===== src/rtl/cpu_pkg.sv =====
// Shared front-end definitions for the fetch unit and decode.
// Contents:
//   ST_BOOT / ST_FETCH / ST_HALTED  fetch FSM state encoding
//   HALT_INSTR_DEF                  default encoding that stops fetch
//   RESET_PC_DEF                    default program counter after reset
//   FETCH_CNT_W                     width of the handshake counter
//   sat_inc_cnt()                   saturating increment for that counter
package cpu_pkg;

   localparam logic [1:0] ST_BOOT   = 2'd0;
   localparam logic [1:0] ST_FETCH  = 2'd1;
   localparam logic [1:0] ST_HALTED = 2'd2;

   localparam logic [7:0] HALT_INSTR_DEF = 8'b0111_1000;
   localparam logic [7:0] RESET_PC_DEF   = 8'h00;

   localparam int FETCH_CNT_W = 16;

   // Increment that sticks at all-ones instead of wrapping.
   function automatic logic [FETCH_CNT_W-1:0] sat_inc_cnt(input logic [FETCH_CNT_W-1:0] v);
      if (&v) return v;
      return v + FETCH_CNT_W'(1);
   endfunction

endpackage


===== src/rtl/if_id_reg.sv =====
// IF/ID pipeline register with valid/ready hold behaviour.
// Ports:
//   clk_i, rst_i    clock, synchronous active-high reset (clears valid and data)
//   flush_i         drop the held instruction (valid clears, data left as is)
//   load_i          capture instr_i/pc_i; only meaningful when can_load_o=1
//   ready_i         downstream accepts the held instruction this cycle
//   instr_i, pc_i   instruction word and its address from the fetch stage
//   can_load_o      register is empty or being drained this cycle
//   valid_o         register holds a valid instruction
//   instr_o, pc_o   held instruction and its address
module if_id_reg
   import cpu_pkg::*;
#(
   parameter int PC_WIDTH    = 8,
   parameter int INSTR_WIDTH = 8
) (
   input  logic                   clk_i,
   input  logic                   rst_i,
   input  logic                   flush_i,
   input  logic                   load_i,
   input  logic                   ready_i,
   input  logic [INSTR_WIDTH-1:0] instr_i,
   input  logic [PC_WIDTH-1:0]    pc_i,
   output logic                   can_load_o,
   output logic                   valid_o,
   output logic [INSTR_WIDTH-1:0] instr_o,
   output logic [PC_WIDTH-1:0]    pc_o
);

   logic                   valid_q, valid_d;
   logic [INSTR_WIDTH-1:0] instr_q, instr_d;
   logic [PC_WIDTH-1:0]    pc_q,    pc_d;

   assign can_load_o = !valid_q || ready_i;

   // Flush beats load; with neither, an accepted entry simply drains.
   // A stalled entry (valid, not ready) falls through and holds.
   always_comb begin
      valid_d = valid_q;
      instr_d = instr_q;
      pc_d    = pc_q;
      if (flush_i) begin
         valid_d = 1'b0;
      end else if (load_i && can_load_o) begin
         valid_d = 1'b1;
         instr_d = instr_i;
         pc_d    = pc_i;
      end else if (ready_i) begin
         valid_d = 1'b0;
      end
   end

   always_ff @(posedge clk_i) begin
      if (rst_i) begin
         valid_q <= 1'b0;
         instr_q <= '0;
         pc_q    <= '0;
      end else begin
         valid_q <= valid_d;
         instr_q <= instr_d;
         pc_q    <= pc_d;
      end
   end

   assign valid_o = valid_q;
   assign instr_o = instr_q;
   assign pc_o    = pc_q;

endmodule


===== src/rtl/fetch_unit.sv =====
// Instruction fetch stage: program counter, BOOT/FETCH/HALTED control,
// accepted-handshake counter, and the IF/ID register.
// Ports:
//   clk, reset          clock, synchronous active-high reset
//   inst_addr           fetch address (the PC register)
//   instruction         memory data for inst_addr, same cycle
//   branch_taken        redirect request; branch_target is the new PC
//   out_ready           decode accepts the registered instruction
//   out_valid/out_instr/out_pc   IF/ID register contents
//   halted              FSM is in HALTED
//   fetch_count         saturating count of out_valid & out_ready
module fetch_unit
   import cpu_pkg::*;
#(
   parameter int                     PC_WIDTH    = 8,
   parameter int                     INSTR_WIDTH = 8,
   parameter logic [PC_WIDTH-1:0]    RESET_PC    = PC_WIDTH'(RESET_PC_DEF),
   parameter logic [INSTR_WIDTH-1:0] HALT_INSTR  = INSTR_WIDTH'(HALT_INSTR_DEF)
) (
   input  logic                   clk,
   input  logic                   reset,
   output logic [PC_WIDTH-1:0]    inst_addr,
   input  logic [INSTR_WIDTH-1:0] instruction,
   input  logic                   branch_taken,
   input  logic [PC_WIDTH-1:0]    branch_target,
   input  logic                   out_ready,
   output logic                   out_valid,
   output logic [INSTR_WIDTH-1:0] out_instr,
   output logic [PC_WIDTH-1:0]    out_pc,
   output logic                   halted,
   output logic [15:0]            fetch_count
);

   logic [PC_WIDTH-1:0]    pc_q,    pc_d;
   logic [1:0]             state_q, state_d;
   logic [FETCH_CNT_W-1:0] cnt_q,   cnt_d;

   logic can_load;
   logic branch_ok;
   logic advance;

   // BOOT is a fixed one-cycle settle; a redirect arriving then is dropped.
   assign branch_ok = branch_taken && (state_q != ST_BOOT);
   assign advance   = (state_q == ST_FETCH) && can_load && !branch_ok;

   always_comb begin
      pc_d    = pc_q;
      state_d = state_q;
      if (state_q == ST_BOOT) begin
         state_d = ST_FETCH;
      end else if (branch_ok) begin
         pc_d    = branch_target;
         state_d = ST_FETCH;
      end else if (advance) begin
         // A HALT is still delivered downstream; only further fetch stops.
         pc_d = pc_q + PC_WIDTH'(1);
         if (instruction == HALT_INSTR) state_d = ST_HALTED;
      end else if (state_q != ST_FETCH && state_q != ST_HALTED) begin
         // Unused encoding: recover into normal fetch.
         state_d = ST_FETCH;
      end
   end

   always_comb begin
      cnt_d = cnt_q;
      if (out_valid && out_ready) cnt_d = sat_inc_cnt(cnt_q);
   end

   always_ff @(posedge clk) begin
      if (reset) begin
         pc_q    <= RESET_PC;
         state_q <= ST_BOOT;
         cnt_q   <= '0;
      end else begin
         pc_q    <= pc_d;
         state_q <= state_d;
         cnt_q   <= cnt_d;
      end
   end

   if_id_reg #(
      .PC_WIDTH    (PC_WIDTH),
      .INSTR_WIDTH (INSTR_WIDTH)
   ) u_if_id (
      .clk_i      (clk),
      .rst_i      (reset),
      .flush_i    (branch_ok),
      .load_i     (advance),
      .ready_i    (out_ready),
      .instr_i    (instruction),
      .pc_i       (pc_q),
      .can_load_o (can_load),
      .valid_o    (out_valid),
      .instr_o    (out_instr),
      .pc_o       (out_pc)
   );

   assign inst_addr   = pc_q;
   assign halted      = (state_q == ST_HALTED);
   assign fetch_count = cnt_q;

endmodule

===== config.mk =====
export PLATFORM = ihp-sg13g2
export DESIGN_NAME = fetch_unit
export DESIGN_NICKNAME = d
export VERILOG_FILES = /design/src/rtl/cpu_pkg.sv /design/src/rtl/if_id_reg.sv /design/src/rtl/fetch_unit.sv
export SDC_FILE = /design/constraint.sdc
export NUM_CORES = 1
export LEC_CHECK = 0
export ABC_CLOCK_PERIOD_IN_PS = 2900
export BUFFER_PORTS_ARGS = -buffer_cell sg13g2_buf_2
export CAP_MARGIN = 10
export CORE_MARGIN = 24
export CORE_UTILIZATION = 53
export CTS_CLUSTER_SIZE = 7
export DETAILED_ROUTE_END_ITERATION = 7
export PLACE_DENSITY = 0.81
export SLEW_MARGIN = 20
export SYNTH_ARGS = -nofsm -noshare
export SYNTH_HDL_FRONTEND = slang
export SYNTH_SLANG_ARGS = --single-unit

===== constraint.sdc =====
create_clock -name clk -period 2.9 [get_ports clk]
set_input_delay 0.58 -clock clk [delete_from_list [all_inputs] [get_ports clk]]
set_output_delay 0.58 -clock clk [all_outputs]
set_load 0.01 [all_outputs]

Word-level counts from Yosys, hierarchy flattened
Cells that the tools add are included.

cells by class
  $add $sub $neg = 2
  multipliers = 0
  div/mod/pow operators = 0
  order comparisons = 0
  equality and inequality tests = 8
  shift operators = 0
  multiplexer cells = 12
  bitwise gates (word level) = 2
  reduce and logical (&&, ||, !) cells = 23

operators with widths
  kind                   number
  $add 16x1->16 const B  1
  $mux 16                1
  $mux 8                 2
  $reduce_and 16->1      1
  $reduce_and 2->1       5
  $add 8x1->8 const B    1
  $eq 8x7->1 const B     1
  $reduce_bool 2->1      4
  $logic_and 1x1->1      6
  $mux 1                 6
  $mux 2                 3
  $ne 2x2->1 const B     3
  $ne 4x4->1 const B     1
  $reduce_bool 4->1      1
  $reduce_or 3->1        1
  $eq 2x1->1 const B     1
  $eq 2x2->1 const B     1
  $logic_not 1->1        2
  $logic_not 2->1        1
  $ne 2x1->1 const B     1
  $not 1->1              2
  $reduce_or 2->1        1
  $logic_or 1x1->1       1

storage, ports and cells
  register bits = 43
  bits in latches = 0
  RAM bits = 0
  ROM bits = 0
  output and inout bits = 42
  logic and storage cells = 54
  memories = 0

Logic depth before layout (Yosys ltp)
Gate-level depths: netlist of the first run.

  depth after elaboration = 7
  depth in mapped cells = 7

Modules after synthesis
A second synthesis of the first run with hierarchy kept.

second synthesis, totals
  cells, all modules = 247
  area, all modules = 4,254.7 µm²

by module, submodules not included
  module      instances  cells each  area each (µm²)
  fetch_unit  1          170         2,714.3
  if_id_reg   1          77          1,540.4

Least setup slack after synthesis of the first run
OpenSTA, ideal clock, no wires.

  path kind = input to register
  start point = in out_ready
  end point = reg cnt_q[14], in the netlist fetch_count[14]
  library setup time = 117 ps
  arrival time = 1,352 ps
  required time = 2,783 ps
  setup slack = 1,431 ps
  stages = 7
  buffers on the path = 2
  path through = and4_1 buf_2 nand3_1 buf_2 nor3_1 mux2_1 and2_1

on the way
  cells in the longest elaborated chain, start to end = 2

RTL lines
  element                            line              RTL
  start: declaration                 fetch_unit.sv:26  input logic out_ready,
  $logic_and 1x1->1                  fetch_unit.sv:66  if (out_valid && out_ready) cnt_d = sat_inc_cnt(cnt_q);
  $reduce_and 2->1 (no source line)  n/a
  end signal: assignment             fetch_unit.sv:77  cnt_q <= cnt_d;
  end: declaration                   fetch_unit.sv:36  logic [FETCH_CNT_W-1:0] cnt_q, cnt_d;

Every way passes these cells.
A chain may end at the register's enable or synchronous reset.

Final worst setup path of the first run
Same ends and word-level chain as after synthesis.

==> results.txt, run 1 <==
Max-fanout violation count: 0
GP Congestion: 0.527
Pin count of the biggest net entering global routing: 9
Arrival time of the worst setup path: 1.69 ns
Final WL: 7.98 mm
Drt drc: 0
Hold buffers post-CTS: 0
Die width: 133 um
R2R Setup Slk: 1.50 ns
I/O pins: 62
Clk root buf: buf_4
Hold/Removal Path Class: flop to flop
Max-slew violation count: 0
Max-cap viol count: 0
DR iter-0 viols: 118
GRT Util Overall: 6.26%
First-pass GRT wire length: 12.3 mm
Leakage: 137 nW
Clk buf depth: 2
CP required: 3.02 ns
Worst Max-Slew Pin Slew: 0.350 ns
Max-slew headroom: 86.1%
VDD IR max: 2.01 mV
CTS tree: built
Worst skew pair latency: 0.23 ns
Share of layout cells above drive strength 1: 21.4%
Initial antenna violation count: 0
Max Clock Freq: 0.635 GHz
Post-synth cell types: 26
Via count: 1902
Seq cells post-synth: 43
WL per Instance: 22.7 um
WHS Endpoint: u_if_id.pc_o[7]
Pre-Repair DR Iteration Count: 4
RSZ-0062 raised after global routing: no
Clock sink total: 43
Final min period: 1.57 ns
N_taps: 0
Clock-pin slew on the worst setup and hold paths: 0.04 ns
DRT antenna net count: 0
Yosys warns: 1
Mapped Area: 3870 um^2
Reg2reg start: fetch_count[0]
Commonest non-fill, non-tap cell in the layout: buf_2
Status: completed
Startpoint types: input pin
Critical setup path kind: input pin to flop
Final Hold Fails: 0
Syn Inst Count: 235
Worst r2r path cells: 5
Post-cts sizing count: 0
Cts bufs inserted: 9
Post-route insts no fill: 351
Area Overhead vs Synth: 25.8%
Max FO, Critical Path: 8
Initial Util: 57.1%
Die height: 133 um
Post-DP HPWL: 6.50 mm
Die Area: 17800 um^2
Final setup fails: 0
Grt total ovfl: 0
Syn Area/Cell: 16.5 um^2
Row count: 21
Most frequent cells in the layout: 61 x buf_2, 44 x nand2_1, 43 x dfrbpq_1, 43 x tiehi, 27 x a21oi_1
Cells after DPL: 337
CP endpoint kind: flop
Core Footprint: 6780 um^2
Reg-to-reg critical path endpoint: fetch_count[14]
Fin Hold WS: 0.300 ns
H-Tree Level Count: 3
Part of the cycle the worst path needs: 54.3%
Post-CTS Setup Inserts: 0
Hold Crit Depth: 2
Power density cells: 237 nW/um^2
Post-Route Skew: 0.00566 ns
Min-delay src: u_if_id.pc_o[7]
Number of diodes: 0
Routed vias/inst: 5.42
Final TNS setup: 0 ns
Port bufs: 61
Final net count: 368
Post-synthesis sequential area ratio: 54.4%
Vias in the first global route: 1948
critical path, stage by stage:
cell and delay [ns]:
buf_2 0.07, and4_1 0.24, nand3_1 0.34, nor3_1 0.19
mux2_1 0.20, and2_1 0.07
area by class of cell:
cell class	count	area (um^2)
Inverter	8	43.5
Sequential cell	43	2110
Tie cell	43	312
Fill cell	346	1910
Multi-Input combinational cell	170	1610
Clock inverter	5	27.2
Timing Repair Buffer	73	640
Clock buffer	9	131
state kept, by name (all words and copies together), names as in the netlist:
signal           count
inst_addr            8
u_if_id.instr_o      8
u_if_id.pc_o         8
state_q              2
u_if_id.valid_o      1
fetch_count         16
stage by stage:
stage               total power [mW]  utilization, %  setup WS, ns  area [um^2]
CTS                             1.16            71.8          1.35         4870
finish                          1.15            71.8          1.33         4870
detailed placement             0.914            69.5          1.10         4710
floorplan                      0.880               -          1.43         4180
global route                    1.20            71.8          1.26         4870
global placement               0.911            69.5          1.17         4710
cells in the mapped netlist:
library cell / number / area, um^2
dfrbpq_1: 43 / 2110
buf_2: 5 / 45.4
nor3_2: 4 / 65.3
a22oi_1: 1 / 10.8
mux2_1: 5 / 90.7
or2_2: 1 / 10.9
and3_1: 3 / 38.1
xor2_1: 1 / 14.5
and2_1: 4 / 36.3
nor3_1: 10 / 90.7
nor2_1: 24 / 174
a21oi_1: 27 / 245
nand2b_1: 2 / 18.1
nor2b_1: 4 / 36.3
and4_1: 2 / 29.0
xnor2_1: 8 / 116
a21o_1: 2 / 25.4
nor4_1: 1 / 10.9
tiehi: 1 / 7.26
inv_1: 8 / 43.5
nand2_1: 44 / 319
nand3_1: 8 / 72.6
buf_1: 8 / 58.1
nand4_1: 7 / 76.2
a221oi_1: 4 / 58.1
o21ai_1: 8 / 72.6
power by group:
part	switching, mW	internal, mW
sequential	0.0109	0.821
combinational	0.0437	0.0293
clock	0.131	0.119
total	0.185	0.969
worst max path at each step:
stage,slack (ns),to,depth (start not counted),start
floorplan,1.43,fetch_count[14],7,out_ready
finish,1.33,fetch_count[14],6,out_ready
global placement,1.17,fetch_count[14],6,out_ready
detailed placement,1.10,inst_addr[4],8,out_ready
global route,1.26,inst_addr[4],8,out_ready
CTS,1.35,inst_addr[4],8,out_ready
layer usage:
layer	vias up	GRT usage (%)	routed length, um
Metal5	-	0	0
Metal1	1020	-	-
Metal3	34	9.44	3320
Metal2	848	16.4	4530
Metal4	0	0	135
cells by family after synthesis:
group	synth area share, %
multiplexers	2.34
XOR/XNOR	3.37
AO/OA/AOI/OAI	10.6
buffers and inverters	3.80
other	0.187
AND/OR/NAND/NOR	25.3
flip-flops	54.4
No activity file was read; power rests on OpenSTA's default activity.
==> inputs of run 2 (changes only) <==
--- a/config.mk
+++ b/config.mk
@@ -5,7 +5,8 @@
 export SDC_FILE = /design/constraint.sdc
 export NUM_CORES = 1
 export LEC_CHECK = 0
-export ABC_CLOCK_PERIOD_IN_PS = 2900
+export ABC_AREA = 1
+export ABC_CLOCK_PERIOD_IN_PS = 1500
 export BUFFER_PORTS_ARGS = -buffer_cell sg13g2_buf_2
 export CAP_MARGIN = 10
 export CORE_MARGIN = 24
==> constraint.sdc (replaced) <==
create_clock -name clk -period 1.5 [get_ports clk]
set_input_delay 0.3 -clock clk [delete_from_list [all_inputs] [get_ports clk]]
set_output_delay 0.3 -clock clk [all_outputs]
set_load 0.01 [all_outputs]
==> results.txt, run 2 <==
Clk buf depth: 2 (unchanged)
Cts bufs inserted: 9 (unchanged)
GRT Util Overall: 6.40% (+0.14 points)
Critical setup path kind: flop to flop
H-Tree Level Count: 3 (unchanged)
Initial antenna violation count: 0 (unchanged)
Max-slew violation count: 0 (unchanged)
CP endpoint kind: flop
Max FO, Critical Path: 6 (-2)
Final WL: 8.55 mm (+7.1%)
Routed vias/inst: 5.26 (-2.9%)
Row count: 22 (+4.8%)
Commonest cells post-synth: 43 x dfrbpq_1, 39 x nand2_1, 38 x inv_1
Top-count cell post-synth: dfrbpq_1
Hold buffers post-CTS: 0 (unchanged)
Area contributors post-synth: dfrbpq_1 52%, a21oi_1 7.9%, nand2_1 7.0%, inv_1 5.1%, o21ai_1 5.0%
Part of the cycle the worst path needs: 102%
DRT antenna net count: 0 (unchanged)
Post-route insts no fill: 412 (+17%)
Final min period: 1.53 ns
Port bufs: 61 (unchanged)
Synth area leader: dfrbpq_1
Worst Max-Slew Pin Slew: 0.363 ns (+0.0130 ns)
Mux share of post-synthesis cell area: 0% (-2.3 points)
DR iter-0 viols: 174 (+47%)
Max-slew headroom: 85.5% (-0.52 points)
Setup ws final: -0.0278 ns (-1.35 ns)
Post-synth cell types: 26 (unchanged)
Area share of the leading cell type in the synthesized netlist: 52.3% (-2.1 points)
Final Hold Fails: 0 (unchanged)
Cells after DPL: 388 (+15%)
Die width: 135 um (+1.3%)
Commonest non-fill, non-tap cell in the layout: buf_2
Die Area: 18300 um^2 (+2.6%)
GP Congestion: 0.489 (-7.2%)
Syn Inst Count: 269 (+14%)
WL per Instance: 20.8 um (-8.7%)
Grt total ovfl: 0 (unchanged)
CP required: 1.61 ns (-1.41 ns)
XOR/XNOR share of the synthesized area: 2.16% (-1.2 points)
Max-cap viol count: 0 (unchanged)
CTS tree: built
Placed inst area: 4990 um^2 (+5.9%)
Number of diodes: 0 (unchanged)
Final TNS setup: -0.0942 ns (-0.0942 ns)
Core Footprint: 7220 um^2 (+6.5%)
I/O pins: 62 (unchanged)
Leakage: 145 nW (+5.8%)
Simple-gate portion of the synthesized area: 20.6% (-4.6 points)
Pin count of the biggest net entering global routing: 9 (unchanged)
Main combinational cell family by area after synthesis: simple AND/OR/NAND/NOR gates
Clock sink total: 43 (unchanged)
Via count: 2167 (+14%)
Max FFs per register: 16 (unchanged)
Post-DP HPWL: 6.77 mm (+4.1%)
Compound-Gate Fraction of Synth Area: 16.3% (+5.7 points)
Pre-Repair DR Iteration Count: 4 (unchanged)
Most common flop cell mapped by yosys: dfrbpq_1
Final Cell Area: 5280 um^2 (+8.5%)
First-pass GRT wire length: 12.9 mm (+5.2%)
Area Overhead vs Synth: 31.1%
Syn Area/Cell: 15.0 um^2 (-9.1%)
Worst skew pair latency: 0.23 ns (about the same)
N_taps: 0 (unchanged)
Startpoint types: flop
Clk root buf: buf_4
Yosys warns: 1 (unchanged)
Clock-pin slew on the worst setup and hold paths: 0.04 ns (about the same)
Die height: 135 um (+1.3%)
Vias in the first global route: 2152 (+10%)
Fillers: 353 (+2.0%)
Most frequent cells in the layout: 65 x buf_2, 43 x inv_1, 43 x tiehi
Status: complete, but fails checks
Share of layout cells above drive strength 1: 25.2% (+3.9 points)
Fin Hold WS: 0.258 ns (-0.0417 ns)
Initial Util: 55.8% (-1.3 points)
Power after layout: 2.42 mW (+110%)
RSZ-0062 raised after global routing: yes
VDD IR max: 6.60 mV (+230%)
Seq cells post-synth: 43 (unchanged)
Post-synthesis sequential area ratio: 52.3% (-2.1 points)
Power density cells: 458 nW/um^2 (+93%)
Failing checks: setup timing
Max-fanout violation count: 0 (unchanged)
Final net count: 429 (+17%)
Drt drc: 0 (unchanged)
Arrival time of the worst setup path: 1.64 ns (-0.05 ns)
Max Clock Freq: 0.655 GHz
Final setup fails: 6 (+6)
Final Util: 73.1% (+1.3 points)
Hold/Removal Path Class: input pin to flop
Mapped Area: 4030 um^2 (+4.1%)
Post-Route Skew: 0.00385 ns (-0.00182 ns)
Placement Setup Slack: -0.0114 ns (-1.11 ns)
==> run 2: changes by cell type after synthesis, moves of 5 or more <==
cell     delta
inv_1      +30
o21ai_1    +14
a21oi_1     +8
nand3_1     +8
nand2_2     +6
nor3_1      -6
mux2_1      -5
nand2_1     -5
nand4_1     -5
==> run 2: power breakdown <==
part           total, mW  switching [mW]  internal [mW]
Combinational      0.265           0.159          0.106
Clock              0.482           0.252          0.230
Sequential          1.68          0.0313           1.64
==> run 2: cell type report <==
cell class | count | area, um^2 | area share (%)
Timing Repair Buffer | 98 | 853 | 16.1
Clock inverter | 5 | 27.2 | 0.515
Tie cell | 43 | 312 | 5.91
Sequential cell | 43 | 2110 | 40.0
Multi-Input combinational cell | 173 | 1610 | 30.5
Inverter | 41 | 236 | 4.46
Clock buffer | 9 | 131 | 2.47
==> run 2: per-layer routing <==
| metal | global-route usage (%) | share of wire, % | up-vias | wire, um |
|---|---|---|---|---|
| Metal1 | - | - | 1153 | - |
| Metal2 | 16.8 | 55 | 965 | 4710 |
| Metal3 | 9.65 | 43 | 47 | 3650 |
| Metal4 | 0 | 2.1 | 2 | 180 |
| Metal5 | 0 | 0.082 | - | 7 |
==> run 2: final timing paths <==
| check | startpoint | end | slack [ns] | cells after the start |
|---|---|---|---|---|
| worst max register to register | fetch_count[0] | fetch_count[6] | -0.03 | 12 |
| worst min register to register | u_if_id.pc_o[4] | u_if_id.pc_o[4] | 0.29 | 2 |
| worst max-delay path | fetch_count[0] | fetch_count[6] | -0.03 | 12 |
| worst min-delay path | reset | inst_addr[6] | 0.26 | 2 |
==> run 2: worst max-delay path, stage by stage (launching register included) <==
cell and delay [ns]:
dfrbpq_2 0.20, nand2_2 0.06, nor3_2 0.12, nand3_1 0.14, nor3_2 0.12, nand3_1 0.13, nor3_2 0.13, nand3_1 0.13
buf_4 0.13, buf_8 0.08, nand3_1 0.04, buf_1 0.09, a21oi_2 0.05
==> run 2: kinds of logic (layout without fill, tap and decap cells) <==
group,Yosys count,after routing
XOR/XNOR,6,6
AND/OR/NAND/NOR,99,99
buffers and inverters,52,153
flip-flops,43,43
AO/OA/AOI/OAI,68,68
other,1,43
==> run 2: repair_timing <==
item / CTS / global route
gates resized for setup: 0 / 17
setup endpoints to repair: 2 / 16
pin swaps: 1 / 9
setup buffers: 2 / 9
gates cloned: 0 / 0
==> inputs of run 3 (changes only) <==
--- a/config.mk
+++ b/config.mk
@@ -13,6 +13,7 @@
 export CORE_UTILIZATION = 53
 export CTS_CLUSTER_SIZE = 7
 export DETAILED_ROUTE_END_ITERATION = 7
+export MAX_ROUTING_LAYER = Metal4
 export PLACE_DENSITY = 0.81
 export SLEW_MARGIN = 20
 export SYNTH_ARGS = -nofsm -noshare
==> results.txt, run 3 (same netlist as run 2, synthesis figures left out) <==
Clk root buf: buf_4
Arrival time of the worst setup path: 1.63 ns (about the same)
Post-DP HPWL: 6.77 mm (unchanged)
Pin count of the biggest net entering global routing: 9 (unchanged)
N_taps: 0 (unchanged)
WL per Instance: 20.6 um (-0.73%)
GP Congestion: 0.602 (+23%)
Initial Util: 55.8% (unchanged)
Post-Route Skew: 0.00359 ns (-0.000257 ns)
Area Overhead vs Synth: 30.7%
Port bufs: 61 (unchanged)
Hold buffers post-CTS: 0 (unchanged)
GRT Util Overall: 8.91% (+2.5 points)
Core Footprint: 7220 um^2 (unchanged)
Max Clock Freq: 0.657 GHz (+0.40%)
Final Util: 72.9% (-0.23 points)
Max-fanout violation count: 0 (unchanged)
VDD IR max: 6.59 mV (about the same)
Vias in the first global route: 2170 (+0.84%)
Most frequent cells in the layout: 65 x buf_2, 43 x inv_1, 43 x tiehi
Setup ws final: -0.0217 ns (+0.00613 ns)
Row count: 22 (unchanged)
CP endpoint kind: flop
Final net count: 428 (-0.23%)
Worst Max-Slew Pin Slew: 0.324 ns (-0.0386 ns)
Power density cells: 459 nW/um^2 (+0.21%)
Max FO, Critical Path: 6 (unchanged)
H-Tree Level Count: 3 (unchanged)
CTS tree: built
Post-route insts no fill: 411 (-0.24%)
Final min period: 1.52 ns (-0.00613 ns)
Cells after DPL: 388 (unchanged)
Commonest non-fill, non-tap cell in the layout: buf_2
Initial antenna violation count: 0 (unchanged)
RSZ-0062 raised after global routing: yes
Part of the cycle the worst path needs: 101% (-0.41 points)
Failing checks: setup timing
Max-slew violation count: 0 (unchanged)
Hold/Removal Path Class: input pin to flop
Max-slew headroom: 87.1% (+1.5 points)
CP required: 1.61 ns (about the same)
Cts bufs inserted: 9 (unchanged)
Final setup fails: 4 (-2)
Max-cap viol count: 0 (unchanged)
Critical setup path kind: flop to flop
I/O pins: 62 (unchanged)
Leakage: 145 nW (about the same)
Final Hold Fails: 0 (unchanged)
Clock sink total: 43 (unchanged)
Worst skew pair latency: 0.23 ns (about the same)
Die height: 135 um (unchanged)
Startpoint types: flop
Max FFs per register: 16 (unchanged)
Share of layout cells above drive strength 1: 24.8% (-0.43 points)
Clk buf depth: 2 (unchanged)
Number of diodes: 0 (unchanged)
Die width: 135 um (unchanged)
Pre-Repair DR Iteration Count: 4 (unchanged)
Final WL: 8.47 mm (-0.97%)
DR iter-0 viols: 137 (-21%)
Routed vias/inst: 5.18 (-1.4%)
Status: complete, but fails checks
Fillers: 357 (+1.1%)
First-pass GRT wire length: 12.9 mm (+0.17%)
Via count: 2131 (-1.7%)
DRT antenna net count: 0 (unchanged)
Clock-pin slew on the worst setup and hold paths: 0.04 ns (about the same)
Drt drc: 0 (unchanged)
Grt total ovfl: 0 (unchanged)
Die Area: 18300 um^2 (unchanged)
run 3: path summary, 6_finish.rpt:
check	from	end	slack [ns]	depth (start not counted)
setup reg to reg	fetch_count[0]	fetch_count[1]	-0.02	12
setup / recovery	fetch_count[0]	fetch_count[1]	-0.02	12
hold reg to reg	u_if_id.pc_o[4]	u_if_id.pc_o[4]	0.29	2
hold / removal	reset	inst_addr[6]	0.25	2
run 3: through the flow:
step                      area (um^2)  hold slack [ns]  setup TNS [ns]  power, mW  setup WS [ns]
final                            5270            0.253         -0.0325       2.42        -0.0217
after global placement           4990            0.274               0       1.95          0.112
after floorplan                  4330            0.290               0       1.83         0.0377
after CTS                        5160            0.241               0       2.44        0.00352
after global routing             5270            0.253           -2.56       2.53         -0.194
after detailed placement         4990            0.278         -0.0114       1.95        -0.0114
run 3: power by group:
group          switching (mW)  total (mW)  internal, mW
Combinational           0.158       0.264         0.106
Sequential             0.0312        1.67          1.64
Clock                   0.251       0.481         0.230
run 3: worst max-delay path: stages, from the launching register on:
cell      delay, ns
dfrbpq_2       0.20
nand2_2        0.06
nor3_2         0.11
nand3_1        0.14
nor3_2         0.12
nand3_1        0.14
nor3_2         0.13
nand3_1        0.13
buf_4          0.13
buf_2          0.09
nand3_1        0.04
nand2_1        0.07
nor2_2         0.06
run 3: what timing repair did:
action	4_1_cts	5_1_grt
setup endpoints to repair	2	16
gates resized for setup	0	15
setup buffers	2	8
pin swaps	1	8
run 3: cell type report:
class,instances,area [um^2],share of cell area [%]
clock inverter,5,27.2,0.517
tie,43,312,5.92
multi-input combinational,173,1600,30.4
timing repair buffer,97,846,16.1
inverter,41,236,4.48
clock buffer,9,131,2.48
sequential,43,2110,40.1
run 3: metal layers:
metal | up-vias | wire length (um) | GRT usage (%)
Metal1 | 1149 | - | -
Metal2 | 942 | 4680 | 16.9
Metal3 | 40 | 3660 | 9.57
Metal4 | 0 | 130 | 0
Metal5 | - | 0 | -
